File: config.mk
export PLATFORM = asap7
export DESIGN_NAME = mem_bus_arbiter
export DESIGN_NICKNAME = d
export VERILOG_FILES = /design/src/rtl/sm83_pkg.sv /design/src/rtl/oam_dma_engine.sv /design/src/rtl/mem_bus_arbiter.sv
export SDC_FILE = /design/constraint.sdc
export NUM_CORES = 1
export LEC_CHECK = 0
export BUFFER_PORTS_ARGS = -buffer_cell BUFx3_ASAP7_75t_R
export CAP_MARGIN = 20
export CORE_MARGIN = 1
export CORE_UTILIZATION = 30
export CORNER = BC
export CTS_CLUSTER_DIAMETER = 20
export DETAILED_ROUTE_END_ITERATION = 8
export GPL_ROUTABILITY_DRIVEN = 0
export PLACE_DENSITY_LB_ADDON = 0.15
export SYNTH_ARGS = -nofsm -noshare
export SYNTH_HDL_FRONTEND = slang
export SYNTH_SLANG_ARGS = --single-unit
export TNS_END_PERCENT = 50
File: constraint.sdc
# times in ps, capacitances in fF
create_clock -name clk -period 353 [get_ports clk]
set_clock_uncertainty 15 [all_clocks]
set_input_delay 70.6 -clock clk [delete_from_list [all_inputs] [get_ports clk]]
set_output_delay 70.6 -clock clk [all_outputs]
set_load 2 [all_outputs]
File: src/rtl/sm83_pkg.sv
// Shared SM83 bus definitions: OAM DMA state encoding and fixed address map points.
package sm83_pkg;

    typedef enum logic [1:0] {
        DMA_IDLE,
        DMA_START,
        DMA_XFER,
        DMA_FLUSH
    } dma_state_t;

    localparam logic [15:0] ADDR_DMA_REG   = 16'hFF46;
    localparam logic [15:0] HI_REGION_BASE = 16'hFF00;
    localparam logic [15:0] OAM_BASE       = 16'hFE00;

    function automatic logic is_hi_region(input logic [15:0] addr);
        return addr >= HI_REGION_BASE;
    endfunction

endpackage

File: src/rtl/oam_dma_engine.sv
// OAM DMA engine: FF46 register, transfer FSM, index counter and the one-deep
// registered OAM write pipeline.
module oam_dma_engine
    import sm83_pkg::*;
#(
    parameter int OAM_LEN     = 160,
    parameter int START_DELAY = 1,
    parameter int ECHO_FOLD   = 1
) (
    input  logic        clk,
    input  logic        rst,
    input  logic        reg_wr,
    input  logic [7:0]  reg_wdata,
    input  logic [7:0]  bus_rdata,
    output logic [7:0]  dma_reg,
    output logic        rd_en,
    output logic [15:0] rd_addr,
    output logic        active,
    output logic [7:0]  oam_addr,
    output logic        oam_we,
    output logic [7:0]  oam_wdata
);

    localparam logic [7:0] LAST_IDX = 8'(OAM_LEN - 1);
    localparam logic [7:0] LAST_DLY = 8'(START_DELAY - 1);

    dma_state_t state_reg, state_next;
    logic [7:0] idx_reg, idx_next;
    logic [7:0] dly_reg, dly_next;
    logic [7:0] dma_val_reg;
    logic       wr_valid_reg;
    logic [7:0] wr_addr_reg;
    logic [7:0] wr_data_reg;
    logic [7:0] src_hi;

    // Echo RAM (E000-FFFF) mirrors C000-DFFF, so DMA sources there read the mirror.
    generate
        if (ECHO_FOLD != 0) begin : g_fold
            assign src_hi = (dma_val_reg >= 8'hE0) ? (dma_val_reg - 8'h20) : dma_val_reg;
        end else begin : g_nofold
            assign src_hi = dma_val_reg;
        end
    endgenerate

    always_comb begin
        state_next = state_reg;
        idx_next   = idx_reg;
        dly_next   = dly_reg;
        rd_en      = 1'b0;
        case (state_reg)
            DMA_IDLE: begin
            end
            DMA_START: begin
                if (dly_reg == LAST_DLY) begin
                    state_next = DMA_XFER;
                    idx_next   = 8'd0;
                end else begin
                    dly_next = dly_reg + 8'd1;
                end
            end
            DMA_XFER: begin
                rd_en = 1'b1;
                if (idx_reg == LAST_IDX) begin
                    state_next = DMA_FLUSH;
                end else begin
                    idx_next = idx_reg + 8'd1;
                end
            end
            DMA_FLUSH: begin
                state_next = DMA_IDLE;
            end
            default: state_next = DMA_IDLE;
        endcase
        // A register write restarts from any state; the read issued this cycle still lands.
        if (reg_wr) begin
            state_next = (START_DELAY == 0) ? DMA_XFER : DMA_START;
            idx_next   = 8'd0;
            dly_next   = 8'd0;
        end
    end

    always_ff @(posedge clk) begin
        if (rst) begin
            state_reg    <= DMA_IDLE;
            idx_reg      <= 8'd0;
            dly_reg      <= 8'd0;
            dma_val_reg  <= 8'hFF;
            wr_valid_reg <= 1'b0;
            wr_addr_reg  <= 8'd0;
            wr_data_reg  <= 8'd0;
        end else begin
            state_reg    <= state_next;
            idx_reg      <= idx_next;
            dly_reg      <= dly_next;
            wr_valid_reg <= rd_en;
            if (reg_wr) begin
                dma_val_reg <= reg_wdata;
            end
            if (rd_en) begin
                wr_addr_reg <= idx_reg;
                wr_data_reg <= bus_rdata;
            end
        end
    end

    assign dma_reg   = dma_val_reg;
    assign rd_addr   = {src_hi, idx_reg};
    assign active    = (state_reg == DMA_XFER) || (state_reg == DMA_FLUSH);
    assign oam_addr  = wr_addr_reg;
    assign oam_wdata = wr_data_reg;
    assign oam_we    = wr_valid_reg & ~rst;

endmodule

File: src/rtl/mem_bus_arbiter.sv
// SM83 external bus owner: decodes CPU accesses into main bus / high region / FF46
// and hands the main bus to the OAM DMA engine while a transfer is running.
module mem_bus_arbiter
    import sm83_pkg::*;
#(
    parameter int OAM_LEN     = 160,
    parameter int START_DELAY = 1,
    parameter int ECHO_FOLD   = 1
) (
    input  logic        clk,
    input  logic        rst,
    input  logic [15:0] cpu_addr,
    input  logic        cpu_rd,
    input  logic        cpu_wr,
    input  logic [7:0]  cpu_wdata,
    output logic [7:0]  cpu_rdata,
    output logic [15:0] bus_addr,
    output logic        bus_rd,
    output logic        bus_wr,
    output logic [7:0]  bus_wdata,
    input  logic [7:0]  bus_rdata,
    output logic [7:0]  hi_addr,
    output logic        hi_rd,
    output logic        hi_wr,
    output logic [7:0]  hi_wdata,
    input  logic [7:0]  hi_rdata,
    output logic [7:0]  oam_addr,
    output logic        oam_we,
    output logic [7:0]  oam_wdata,
    output logic        dma_active
);

    logic        sel_dma_reg;
    logic        sel_hi;
    logic        sel_main;
    logic        dma_reg_wr;
    logic [7:0]  dma_reg;
    logic        dma_rd_en;
    logic [15:0] dma_rd_addr;

    assign sel_dma_reg = (cpu_addr == ADDR_DMA_REG);
    assign sel_hi      = is_hi_region(cpu_addr) && !sel_dma_reg;
    assign sel_main    = !is_hi_region(cpu_addr);
    assign dma_reg_wr  = cpu_wr && sel_dma_reg && !rst;

    oam_dma_engine #(
        .OAM_LEN     (OAM_LEN),
        .START_DELAY (START_DELAY),
        .ECHO_FOLD   (ECHO_FOLD)
    ) u_dma (
        .clk       (clk),
        .rst       (rst),
        .reg_wr    (dma_reg_wr),
        .reg_wdata (cpu_wdata),
        .bus_rdata (bus_rdata),
        .dma_reg   (dma_reg),
        .rd_en     (dma_rd_en),
        .rd_addr   (dma_rd_addr),
        .active    (dma_active),
        .oam_addr  (oam_addr),
        .oam_we    (oam_we),
        .oam_wdata (oam_wdata)
    );

    always_comb begin
        bus_addr  = 16'h0000;
        bus_rd    = 1'b0;
        bus_wr    = 1'b0;
        bus_wdata = 8'h00;
        if (dma_active) begin
            // FLUSH leaves the bus undriven; only XFER asserts a read.
            bus_addr = dma_rd_en ? dma_rd_addr : 16'h0000;
            bus_rd   = dma_rd_en && !rst;
        end else if (sel_main) begin
            bus_addr  = cpu_addr;
            bus_rd    = cpu_rd && !rst;
            bus_wr    = cpu_wr && !rst;
            bus_wdata = cpu_wdata;
        end
    end

    assign hi_addr  = cpu_addr[7:0];
    assign hi_rd    = cpu_rd && sel_hi && !rst;
    assign hi_wr    = cpu_wr && sel_hi && !rst;
    assign hi_wdata = cpu_wdata;

    always_comb begin
        cpu_rdata = 8'hFF;
        if (sel_dma_reg) begin
            cpu_rdata = dma_reg;
        end else if (sel_hi) begin
            cpu_rdata = hi_rdata;
        end else if (!dma_active) begin
            cpu_rdata = bus_rdata;
        end
    end

endmodule

=== Yosys cells after proc, flatten, opt, wreduce, memory -nomap -nowiden ===
Cells that the tools add are included.

* Reductions and logical operators: 22
* Bitwise operators: 3
* Equal/unequal tests: 10
* Order comparisons: 2
* Add/subtract/negate cells: 3
* Multiplexer cells: 21

{| class="wikitable"
|+ Operators by type and width
! operator !! count
|-
| two-way mux 8 bit || 8
|-
| two-way mux 16 bit || 3
|-
| adder 8 x 1 -> 8 bit (second input constant) || 2
|-
| equality test 16 bit (second input constant) || 1
|-
| greater-or-equal comparator 16 bit (second input constant) || 1
|-
| one-hot mux 8 bit (2 select lines) || 1
|-
| logical AND 1 bit || 10
|-
| AND reduction 3 bit || 3
|-
| equality test 8 bit (second input constant) || 1
|-
| greater-or-equal comparator 8 bit (second input constant) || 1
|-
| zero test 8 bit || 1
|-
| subtractor 8 x 6 -> 8 bit (second input constant) || 1
|-
| two-way mux 1 bit || 6
|-
| inequality test 3 x 2 -> 1 bit (second input constant) || 2
|-
| one-hot mux 2 bit (3 select lines) || 1
|-
| equality test 2 bit (second input constant) || 2
|-
| two-way mux 2 bit || 2
|-
| inequality test 2 x 1 -> 1 bit (second input constant) || 2
|-
| nonzero test 4 bit || 1
|-
| nonzero test 3 bit || 1
|-
| equality test 2 x 1 -> 1 bit (second input constant) || 1
|-
| zero test 1 bit || 2
|-
| inequality test 2 bit (second input constant) || 1
|-
| inverter 1 bit || 2
|-
| 5 further kinds || 5
|}

* Output and inout bits: 70
* Input bits: 44
* Bits in registers: 43

=== Depth between registers and ports, before layout ===
Gate-level depths: netlist of run 1.

* Depth after elaboration: 5
* Mapped depth: 7
* Mapped depth without buffers: 5

=== Cells and area by module ===
Synthesis of run 1 repeated with hierarchy kept, for this count alone.

* Cell total of the unflattened synthesis: 317
* Area, all modules: 38.098 um^2

{| class="wikitable"
|+ By module, submodules not included
! module !! instances !! area an instance (um^2) !! cells each
|-
| oam_dma_engine || 1 || 29.670 || 233
|-
| mem_bus_arbiter || 1 || 8.427 || 84
|}

=== Least setup slack after synthesis of run 1 ===
OpenSTA, ideal clock, no wires.

* Path type: in2out
* From: input cpu_addr[15]
* To: output cpu_rdata[1]
* Arrival time: 178.3 ps
* Setup slack: 89.1 ps
* Buffers on the path: 1
* Required time: 267.4 ps
* Stages on the path: 5
* Path through: AND4x1 > NAND2x2 > BUFx2 > OA21x2 > AO221x1

* Word-level cells in the longest chain between the ends: 5
* Elaborated cells on any way between the ends: 6

{| class="wikitable"
|+ RTL lines
! what !! RTL line !! text
|-
| from (decl) || mem_bus_arbiter.sv:12 || <nowiki>input logic [15:0] cpu_addr,</nowiki>
|-
| parallel branches: the longest is 4 deep, another holds greater-or-equal comparator 16 bit || n/a ||
|-
| two-way mux 8 bit (*) || mem_bus_arbiter.sv:89 || <nowiki>if (sel_dma_reg) begin</nowiki>
|-
| to (decl) || mem_bus_arbiter.sv:16 || <nowiki>output logic [7:0] cpu_rdata,</nowiki>
|}

Every way passes the cells marked *.

=== Worst setup path after layout of run 1 ===
* From: register u_dma.state_reg[1]
* To: output bus_addr[13]

* Word-level cells in the longest chain between the ends: 4
* Elaborated cells on any way between the ends: 6

{| class="wikitable"
|+ RTL lines
! what !! RTL line !! text
|-
| from (decl) || oam_dma_engine.sv:27 || <nowiki>dma_state_t state_reg, state_next;</nowiki>
|-
| from (signal assigned) || oam_dma_engine.sv:92 || <nowiki>state_reg <= state_next;</nowiki>
|-
| equality test 2 bit || oam_dma_engine.sv:50, oam_dma_engine.sv:108 ||
|-
| two-way mux 1 bit || oam_dma_engine.sv:50 || <nowiki>case (state_reg)</nowiki>
|-
| two-way mux 16 bit || mem_bus_arbiter.sv:72 || <nowiki>bus_addr = dma_rd_en ? dma_rd_addr : 16'h0000;</nowiki>
|-
| two-way mux 16 bit (*) || mem_bus_arbiter.sv:70 || <nowiki>if (dma_active) begin</nowiki>
|-
| to (decl) || mem_bus_arbiter.sv:17 || <nowiki>output logic [15:0] bus_addr,</nowiki>
|}

Every way passes the cells marked *; elsewhere a longest branch is shown, timed or not.

==> results.md, run 1 <==
- Reg power frac: 0.516
- Max-cap violations: 0
- Gr usage total: 0.0690
- Detail Placement HPWL: 747 µm
- P per Cell Area: 7680 mW/mm²
- Clock Tree Root: BUFx4
- Core Util, Final: 0.405
- Post-layout minimum cycle time: 318 ps
- Final Slew Violations: 0
- Logic gate share of total power: 0.169
- Seq/Total Area, Yosys: 0.354
- Reg-to-Reg Start: u_dma.state_reg[1]$_SDFFE_PP0P_
- Worst Hold End: u_dma.dma_reg[4]$_SDFFE_PP1P_
- RSZ-0062 raised after global routing: no
- Req. time, crit path: 267 ps
- Clock buffer depth: 2
- Crit-path cells: INVx2 > AND2x2 > OA211x2 > AO21x1 > BUFx3
- Sw Ratio: 0.240
- Yosys reg bits: 43
- Leak: 29.9 nW
- CTS HTree Levels: 2
- Detailed Route WL: 964 µm
- Core Area: 114 µm²
- Die Area: 166 µm²
- Final nets: 432
- Post-CTS sizing: 0
- CTS tree: done
- Final period util: 0.901
- Post-Syn Area: 35.4 µm²
- Clock network power share: 0.315
- Slowest-stage cell, CP: OA211x2
- P_int: 0.000269 W
- Share of cells above drive strength 1: 0.450
- Via density: 6.73
- Worst reg-to-reg setup slack: 119 ps
- Most common cell after layout, fill and taps aside: BUFx3
- Ys async rst share: 0
- Post-synth cell types: 33
- Worst-margin pin slew: 99.0 ps
- Antenna Cells: 0
- Cells after Synth: 300
- Routed len/inst: 2.06 µm
- Net Switching: 0.0000850 W
- Fin Setup TNS: 0 ps
- Reg-to-reg endpoint: u_dma.idx_reg[2]$_SDFFE_PP0P_
- Post-CTS setup buffers: 0
- Drt first pass iters: 4
- Num Clock Sinks: 43
- Worst-Skew Late Latency: 42 ps
- Worst min path class: input port to flop
- Crit path max-delay family: compound AO/OA/AOI/OAI gates
- Slew HR: 0.691
- HP Start: cpu_wdata[4]
- Most frequent cells in the layout: BUFx3 (118), INVx1 (48), DFFHQNx1 (43)
- ANT nets after route: 0
- Crit path capture type: output pin
- CP Data Arrival Time: 232 ps
- Placed inst area: 45.2 µm²
- Hold Path Stages: 3
- Cts bufs inserted: 5
- Final Setup Violations: 0
- Die X: 12.9 µm
- First-pass GRT wire length: 1.47 mm
- Initial Util: 0.312
- Vias post-DR: 3143
- Largest net degree at the start of global routing: 43
- Hold Slack: 24.2 ps
- Top_reg_cell synth: DFFHQNx1
- Multi-input gate area: 17.9 µm²
- Setup Crit Path Kind: flop to output pin
- R2r worst-path depth: 5
- I/O Pins: 114
- Endpoints failing hold: 0
- Crit start category: flop
- CP Buf/Inv Count: 2
- Number of remaining DRC errors: 0
- Hold-fix buffers at CTS: 0
- Reg clk slew, reported paths: 18 ps
- Area Overhead vs Synth: 30.0%
- Fmax: 3.15 GHz
- Die Ht: 12.9 µm
- Syn_area_per_cell: 0.118 µm²
- Syn Nets: 344
- Filler cell count: 619
- Vias in the first global route: 2969
- Initial DRC count: 52
- Register area: 12.5 µm²
- Slowest stage delay, CP: 46 ps
- Yosys synthesis warning count: 1
- PortBufs: 113
- Floorplan row count: 39
- Outcome: finished clean
- Finished layout cell area: 46.1 µm²
- Total gr overflow: 0
- Worst Path Max Fanout: 35
- Worst vdd ir: 2.40 mV
## how the worst max path moves through the flow
stage                               startpoint      endpoint  cells after the start
6_report       u_dma.state_reg[1]$_SDFFE_PP0P_  bus_addr[13]                      5
5_1_grt        u_dma.state_reg[1]$_SDFFE_PP0P_  bus_addr[13]                      5
4_1_cts        u_dma.state_reg[1]$_SDFFE_PP0P_  bus_addr[13]                      5
3_5_place_dp                      cpu_addr[15]  cpu_rdata[3]                      7
3_3_place_gp                      cpu_addr[15]  cpu_rdata[2]                      7
2_1_floorplan                     cpu_addr[15]  cpu_rdata[1]                      5
## worst reg2reg max path, stage by stage, from the launching register on
cell and delay [ps]:
DFFHQNx1 43, BUFx3 36, AND4x1 59, AO21x1 33, AO21x1 21, AND3x2 20
## power by group through the flow
stage | clock [W] | combinational (W) | sequential, W
global placement | 0 | 0.0000599 | 0.000190
global route | 0.000117 | 0.0000620 | 0.000182
CTS | 0.000114 | 0.0000601 | 0.000182
detailed placement | 0 | 0.0000599 | 0.000190
finish | 0.000112 | 0.0000596 | 0.000182
floorplan | 0 | 0.0000263 | 0.000190
## metrics by stage
stage                     power [W]  worst slack [ps]  std cells
after CTS                  0.000356              30.0        467
after floorplan            0.000216              89.1        300
after global placement     0.000250              48.2        459
after detailed placement   0.000250              46.3        459
after global routing       0.000362              23.9        467
final                      0.000354              35.1        467
## cell families after synthesis
logic type                Yosys count  synth area share
buffers and inverters              86             0.140
DFF                                43             0.354
xor gates and xnor gates            4            0.0181
AOI/OAI and AO/OA                  74             0.244
and+or+nand+nor                    93             0.245
## layer usage
| metal | GRT usage | routed length (µm) |
|---|---|---|
| M7 | 0 | 0 |
| M6 | 0 | 0 |
| M5 | 0.0302 | 66 |
| M4 | 0.0266 | 78 |
| M3 | 0.122 | 411 |
| M2 | 0.162 | 407 |
## cell usage after synthesis, types with 5 or more instances
library cell | number | share of area
AND4x1 | 5 | 0.014
OA211x2 | 17 | 0.056
AO21x1 | 8 | 0.020
AOI21x1 | 9 | 0.030
NAND2x1 | 8 | 0.020
DFFHQNx1 | 43 | 0.35
INVx1 | 48 | 0.059
OR3x1 | 20 | 0.049
AO32x1 | 15 | 0.049
AO221x1 | 8 | 0.033
OA21x2 | 10 | 0.029
AND2x2 | 8 | 0.020
NOR2x1 | 6 | 0.015
AND3x1 | 29 | 0.072
BUFx2 | 35 | 0.072
## cell type report
| cell class | instances | share of cell area |
|---|---|---|
| sequential | 43 | 0.272 |
| inverter | 49 | 0.0469 |
| clock buffer | 8 | 0.0177 |
| multi-input combinational | 171 | 0.390 |
| timing repair buffer | 118 | 0.224 |
| tap | 78 | 0.0494 |
No activity file was read; power rests on OpenSTA's default activity.
==> run 2, diff against run 1 <==
--- a/config.mk
+++ b/config.mk
@@ -7,6 +7,8 @@
 export LEC_CHECK = 0
 export BUFFER_PORTS_ARGS = -buffer_cell BUFx3_ASAP7_75t_R
 export CAP_MARGIN = 20
+export CELL_PAD_IN_SITES_DETAIL_PLACEMENT = 0
+export CELL_PAD_IN_SITES_GLOBAL_PLACEMENT = 1
 export CORE_MARGIN = 1
 export CORE_UTILIZATION = 30
 export CORNER = BC
==> run 2 against run 1 <==
Sequential share of layout area down 0.47 points. Flip-flop and latch count unchanged. Power up 23%. Routed wire length up 4.4%. Non-clock buffer count unchanged. Sequential power about the same. Register-to-register slack better by 4 ps. Fmax down 1.3%. Global-route usage up 0.26 points. Core utilization up 0.71 points.
==> results.md, run 2 (synthesis gave the netlist of run 1 again) <==
- Final period util: 0.913 (+0.0120)
- Largest net degree at the start of global routing: 43 (unchanged)
- Most common cell after layout, fill and taps aside: BUFx3
- Routed len/inst: 2.15 µm (+4.4%)
- Vias post-DR: 3160 (+0.54%)
- Worst min path class: input port to flop
- HP Start: rst
- Post-CTS setup buffers: 0 (unchanged)
- Total Power: 0.000436 W (+23%)
- CP startpoint: u_dma.state_reg[1]$_SDFFE_PP0P_
- Worst vdd ir: 5.72 mV (+140%)
- I/O Pins: 114 (unchanged)
- Num Clock Sinks: 43 (unchanged)
- Fin Setup TNS: 0 ps (unchanged)
- Gr usage total: 0.0716 (+0.00257)
- Reg-to-Reg Start: u_dma.state_reg[1]$_SDFFE_PP0P_
- Post-layout minimum cycle time: 322 ps (+4.25 ps)
- Slew HR: 0.726 (+0.0359)
- Max-cap violations: 0 (unchanged)
- Endpoints failing hold: 0 (unchanged)
- Drt first pass iters: 4 (unchanged)
- Slowest-stage cell, CP: AND2x2
- Vias in the first global route: 2953 (-0.54%)
- ANT nets after route: 0 (unchanged)
- Floorplan row count: 39 (unchanged)
- Final nets: 432 (unchanged)
- M4 wire length: 95 µm (+22%)
- Worst-margin pin slew: 87.5 ps (-11.5 ps)
- Max Used Layer: M5
- Dpl cells: 459 (unchanged)
- Final Slew Violations: 0 (unchanged)
- Multi-input gate area: 17.9 µm² (unchanged)
- CTS HTree Levels: 2 (unchanged)
- Crit-path cells: INVx2 > AND2x2 > OA211x2 > AO21x1 > BUFx3
- Most frequent cells in the layout: BUFx3 (118), INVx1 (48), DFFHQNx1 (43)
- Final Setup Violations: 0 (unchanged)
- Filler cell count: 615 (-0.65%)
- Clock buffer depth: 2 (unchanged)
- Detail Placement HPWL: 764 µm (+2.4%)
- Slowest stage delay, CP: 49 ps (+3 ps)
- Via density: 6.77 (+0.54%)
- Antenna Cells: 0 (unchanged)
- Req. time, crit path: 267 ps (about the same)
- RSZ-0062 raised after global routing: no
- Cts bufs inserted: 5 (unchanged)
- Area Overhead vs Synth: 32.3%
- First-pass GRT wire length: 1.51 mm (+2.8%)
- Place WS: 48.8 ps (+2.57 ps)
- Initial DRC count: 104 (+100%)
- Die Area: 166 µm² (unchanged)
- PortBufs: 113 (unchanged)
- Number of remaining DRC errors: 0 (unchanged)
- Detailed Route WL: 1.01 mm (+4.4%)
- Outcome: finished clean
- Reg clk slew, reported paths: 21 ps (+2 ps)
- Setup Crit Path Kind: flop to output pin
- DR WL M3: 438 µm (+6.6%)
- M2 wire length: 401 µm (-1.5%)
- Total gr overflow: 0 (unchanged)
- Fmax: 3.10 GHz (-1.3%)
- CTS tree: done
- Core Area: 114 µm² (unchanged)
- Worst Path Max Fanout: 35 (unchanged)
- Post-CTS sizing: 0 (unchanged)
- Leak: 30.8 nW (+3.1%)
- CP Data Arrival Time: 237 ps (+4 ps)
- Hold-fix buffers at CTS: 0 (unchanged)
- Initial Util: 0.312 (unchanged)
- Worst-Skew Late Latency: 44 ps (about the same)
- Share of cells above drive strength 1: 0.450 (unchanged)
- P per Cell Area: 9300 mW/mm² (+21%)
- Die Ht: 12.9 µm (unchanged)
- Crit start category: flop
- Worst Setup Slack, final: 30.9 ps (-4.25 ps)
- Register area: 12.5 µm² (unchanged)
- Clock Tree Root: BUFx4
- Crit path capture type: output pin
- Non-filler cells, final: 467 (unchanged)
- Die X: 12.9 µm (unchanged)
run 2: final cells by class:
| type | instances | share of cell area |
|---|---|---|
| Timing Repair Buffer | 118 | 0.220 |
| Inverter | 49 | 0.0460 |
| Multi-Input combinational cell | 171 | 0.383 |
| Sequential cell | 43 | 0.268 |
| Tap cell | 78 | 0.0485 |
| Clock buffer | 8 | 0.0345 |
run 2: worst paths after layout:
path / end / slack [ps] / cells after the start
min reg2reg: u_dma.oam_addr[0]$_SDFFE_PP0P_ / 27 / 1
max reg2reg: u_dma.idx_reg[1]$_SDFFE_PP0P_ / 123 / 5
min: u_dma.oam_addr[6]$_SDFFE_PP0P_ / 23 / 2
max: bus_addr[13] / 31 / 5
run 2: routing by layer:
| layer | up-vias | global-route usage |
|---|---|---|
| M6 | 0 | 0 |
| M1 | 1216 | - |
| M5 | 0 | 0.0302 |
| M3 | 214 | 0.131 |
| M2 | 1650 | 0.164 |
| M7 | - | 0 |
| M4 | 80 | 0.0275 |
run 2: metrics by stage:
stage | util | hold slack [ps] | instance area [µm²]
after detailed placement | 0.398 | 27.4 | 45.2
after floorplan | - | 24.1 | 35.4
final | 0.412 | 23.0 | 46.9
after global placement | 0.398 | 27.7 | 45.2
after CTS | 0.412 | 21.7 | 46.9
after global routing | 0.412 | 22.5 | 46.9
run 2: worst max-delay path: cells and delay by family, from the launching register on:
family	cells	cell delay, ps
buf+inv	2	36
simple gates	1	49
compound gates	2	62
flops	1	43
run 2: where the power goes:
group,leakage [nW],internal (W),total (W),switching (W)
logic,22.5,0.0000348,0.0000596,0.0000248
registers,6.77,0.000182,0.000182,0.000000000362
clock network,1.52,0.000128,0.000194,0.0000661
total,30.8,0.000345,0.000436,0.0000909
==> run 3, diff against run 2 <==
--- a/config.mk
+++ b/config.mk
@@ -10,7 +10,7 @@
 export CELL_PAD_IN_SITES_DETAIL_PLACEMENT = 0
 export CELL_PAD_IN_SITES_GLOBAL_PLACEMENT = 1
 export CORE_MARGIN = 1
-export CORE_UTILIZATION = 30
+export CORE_UTILIZATION = 40
 export CORNER = BC
 export CTS_CLUSTER_DIAMETER = 20
 export DETAILED_ROUTE_END_ITERATION = 8
==> run 3 against run 2 <==
Clock-buffer cell count unchanged. Critical path depth unchanged. Worst hold slack got worse by 0.86 ps. Routed wire length fell by 8.0%. Register-to-register slack gained 6 ps. Global-route usage up 1.5 points. Flip-flop and latch count unchanged. Non-clock buffer count shrank 1. Combinational power barely moved. Die area down 21%. Cell count is 2.4% lower. Fmax shrank 3.2%. Largest cell class unchanged. Largest power group is now sequential cells. Highest routed layer unchanged.
==> results.md, run 3 (synthesis gave the netlist of run 1 again) <==
- Most frequent cells in the layout: BUFx3 (117), INVx1 (48), DFFHQNx1 (43)
- Clock Tree Root: BUFx2
- First-pass GRT wire length: 1.49 mm (-1.5%)
- Core Area: 85.8 µm² (-25%)
- ANT nets after route: 0 (unchanged)
- Share of cells above drive strength 1: 0.448 (-0.00142)
- Final Slew Violations: 0 (unchanged)
- M2 wire length: 364 µm (-9.2%)
- Worst Setup Slack, final: 20.2 ps (-10.7 ps)
- Final Setup Violations: 0 (unchanged)
- Reg power frac: 0.472 (+0.054)
- P per Cell Area: 8410 mW/mm² (-9.6%)
- RSZ-0062 raised after global routing: no
- Most common cell after layout, fill and taps aside: BUFx3
- Floorplan row count: 34 (-13%)
- Initial Util: 0.413 (+0.102)
- Register area: 12.5 µm² (unchanged)
- Post-layout minimum cycle time: 333 ps (+10.7 ps)
- Die X: 11.4 µm (-11%)
- Fin Setup TNS: 0 ps (unchanged)
- Filler cell count: 499 (-19%)
- Cts bufs inserted: 5 (unchanged)
- P_int: 0.000297 W (-14%)
- Vias post-DR: 3119 (-1.3%)
- Crit path capture type: output pin
- HP Start: rst
- Multi-input gate area: 17.9 µm² (unchanged)
- Initial DRC count: 95 (-8.7%)
- CTS HTree Levels: 2 (unchanged)
- Total gr overflow: 0 (unchanged)
- Hold-fix buffers at CTS: 0 (unchanged)
- Endpoints failing hold: 0 (unchanged)
- Setup Crit Path Kind: flop to output pin
- M4 wire length: 96 µm (+1.1%)
- Reg-to-Reg Start: u_dma.idx_reg[0]$_SDFFE_PP0P_
- Place WS: 47.8 ps (-1.06 ps)
- Leak: 30.1 nW (-2.4%)
- Num Clock Sinks: 43 (unchanged)
- PortBufs: 113 (unchanged)
- Max-cap violations: 0 (unchanged)
- Drt first pass iters: 4 (unchanged)
- Via density: 6.84 (+1.1%)
- Detailed Route WL: 926 µm (-8.0%)
- Clock buffer depth: 2 (unchanged)
- Crit start category: flop
- Dpl cells: 448 (-2.4%)
- Fmax: 3.00 GHz (-3.2%)
- Largest net degree at the start of global routing: 43 (unchanged)
- CP Data Arrival Time: 247 ps (+11 ps)
- Vias in the first global route: 2962 (+0.30%)
- Net Switching: 0.0000896 W (-1.5%)
- CTS tree: done
- Clock network power share: 0.375 (-0.071)
- Die Ht: 11.4 µm (-11%)
- Reg clk slew, reported paths: 31 ps (+10 ps)
- Worst-Skew Late Latency: 42 ps (-2 ps)
- Worst min path class: input port to flop
- Outcome: finished clean
- Final nets: 431 (-0.23%)
- Detail Placement HPWL: 709 µm (-7.2%)
- Number of remaining DRC errors: 0 (unchanged)
- Routed len/inst: 2.03 µm (-5.7%)
- Final period util: 0.943 (+0.0303)
- Antenna Cells: 0 (unchanged)
- Post-CTS sizing: 0 (unchanged)
- Worst Path Max Fanout: 35 (unchanged)
- Die Area: 130 µm² (-21%)
- Non-filler cells, final: 456 (-2.4%)
- Slew HR: 0.707 (-0.0197)
- Req. time, crit path: 267 ps (about the same)
- Logic gate share of total power: 0.154 (+0.017)
- I/O Pins: 114 (unchanged)
- Area Overhead vs Synth: 29.8%
- Worst-margin pin slew: 93.8 ps (+6.31 ps)
- Hold Slack: 22.2 ps (-0.857 ps)
- CP startpoint: u_dma.state_reg[1]$_SDFFE_PP0P_
- DR WL M3: 409 µm (-6.6%)
- Sw Ratio: 0.232 (+0.0232)
- Worst vdd ir: 2.86 mV (-50%)
- Gr usage total: 0.0870 (+0.0154)
- Post-CTS setup buffers: 0 (unchanged)
[run 3: layout make-up]
| class | instances | area share |
|---|---|---|
| Clock buffer | 8 | 0.0241 |
| Sequential cell | 43 | 0.273 |
| Tap cell | 68 | 0.0431 |
| Multi-Input combinational cell | 171 | 0.390 |
| Inverter | 49 | 0.0469 |
| Timing Repair Buffer | 117 | 0.223 |
[run 3: power by group through the flow]
stage	logic [W]	clock network, W	registers (W)
after global routing	0.0000618	0.000151	0.000182
after detailed placement	0.0000596	0	0.000190
after CTS	0.0000599	0.000146	0.000182
final	0.0000594	0.000145	0.000182
after global placement	0.0000599	0	0.000190
after floorplan	0.0000263	0	0.000190
[run 3: path summary, 6_finish.rpt]
path                               endpoint  slack (ps)  cells after the start
min reg2reg  u_dma.oam_addr[0]$_SDFFE_PP0P_          27                      1
max                            bus_addr[13]          20                      5
max reg2reg   u_dma.idx_reg[2]$_SDFFE_PP0P_         129                      5
min          u_dma.oam_addr[6]$_SDFFE_PP0P_          22                      2
[run 3: stage by stage]
step / cell area [µm²] / power [W] / util
final: 46.0 / 0.000387 / 0.536
after global routing: 46.0 / 0.000396 / 0.536
after CTS: 46.0 / 0.000388 / 0.536
after detailed placement: 44.9 / 0.000249 / 0.523
after global placement: 44.9 / 0.000250 / 0.523
after floorplan: 35.4 / 0.000216 / -
[run 3: layer usage]
metal  share of wire  vias up  global-route usage
M7                 0        -                   0
M6                 0        0                   0
M5             0.059        0              0.0339
M4              0.10       61              0.0352
M3              0.44      216               0.159
M2              0.39     1628               0.199
M1                 -     1214                   -
[run 3: critical path, cell delays in order, from the launching register on]
cell and delay [ps]:
DFFHQNx1 46, INVx2 22, AND2x2 46, OA211x2 48, AO21x1 16, BUFx3 14
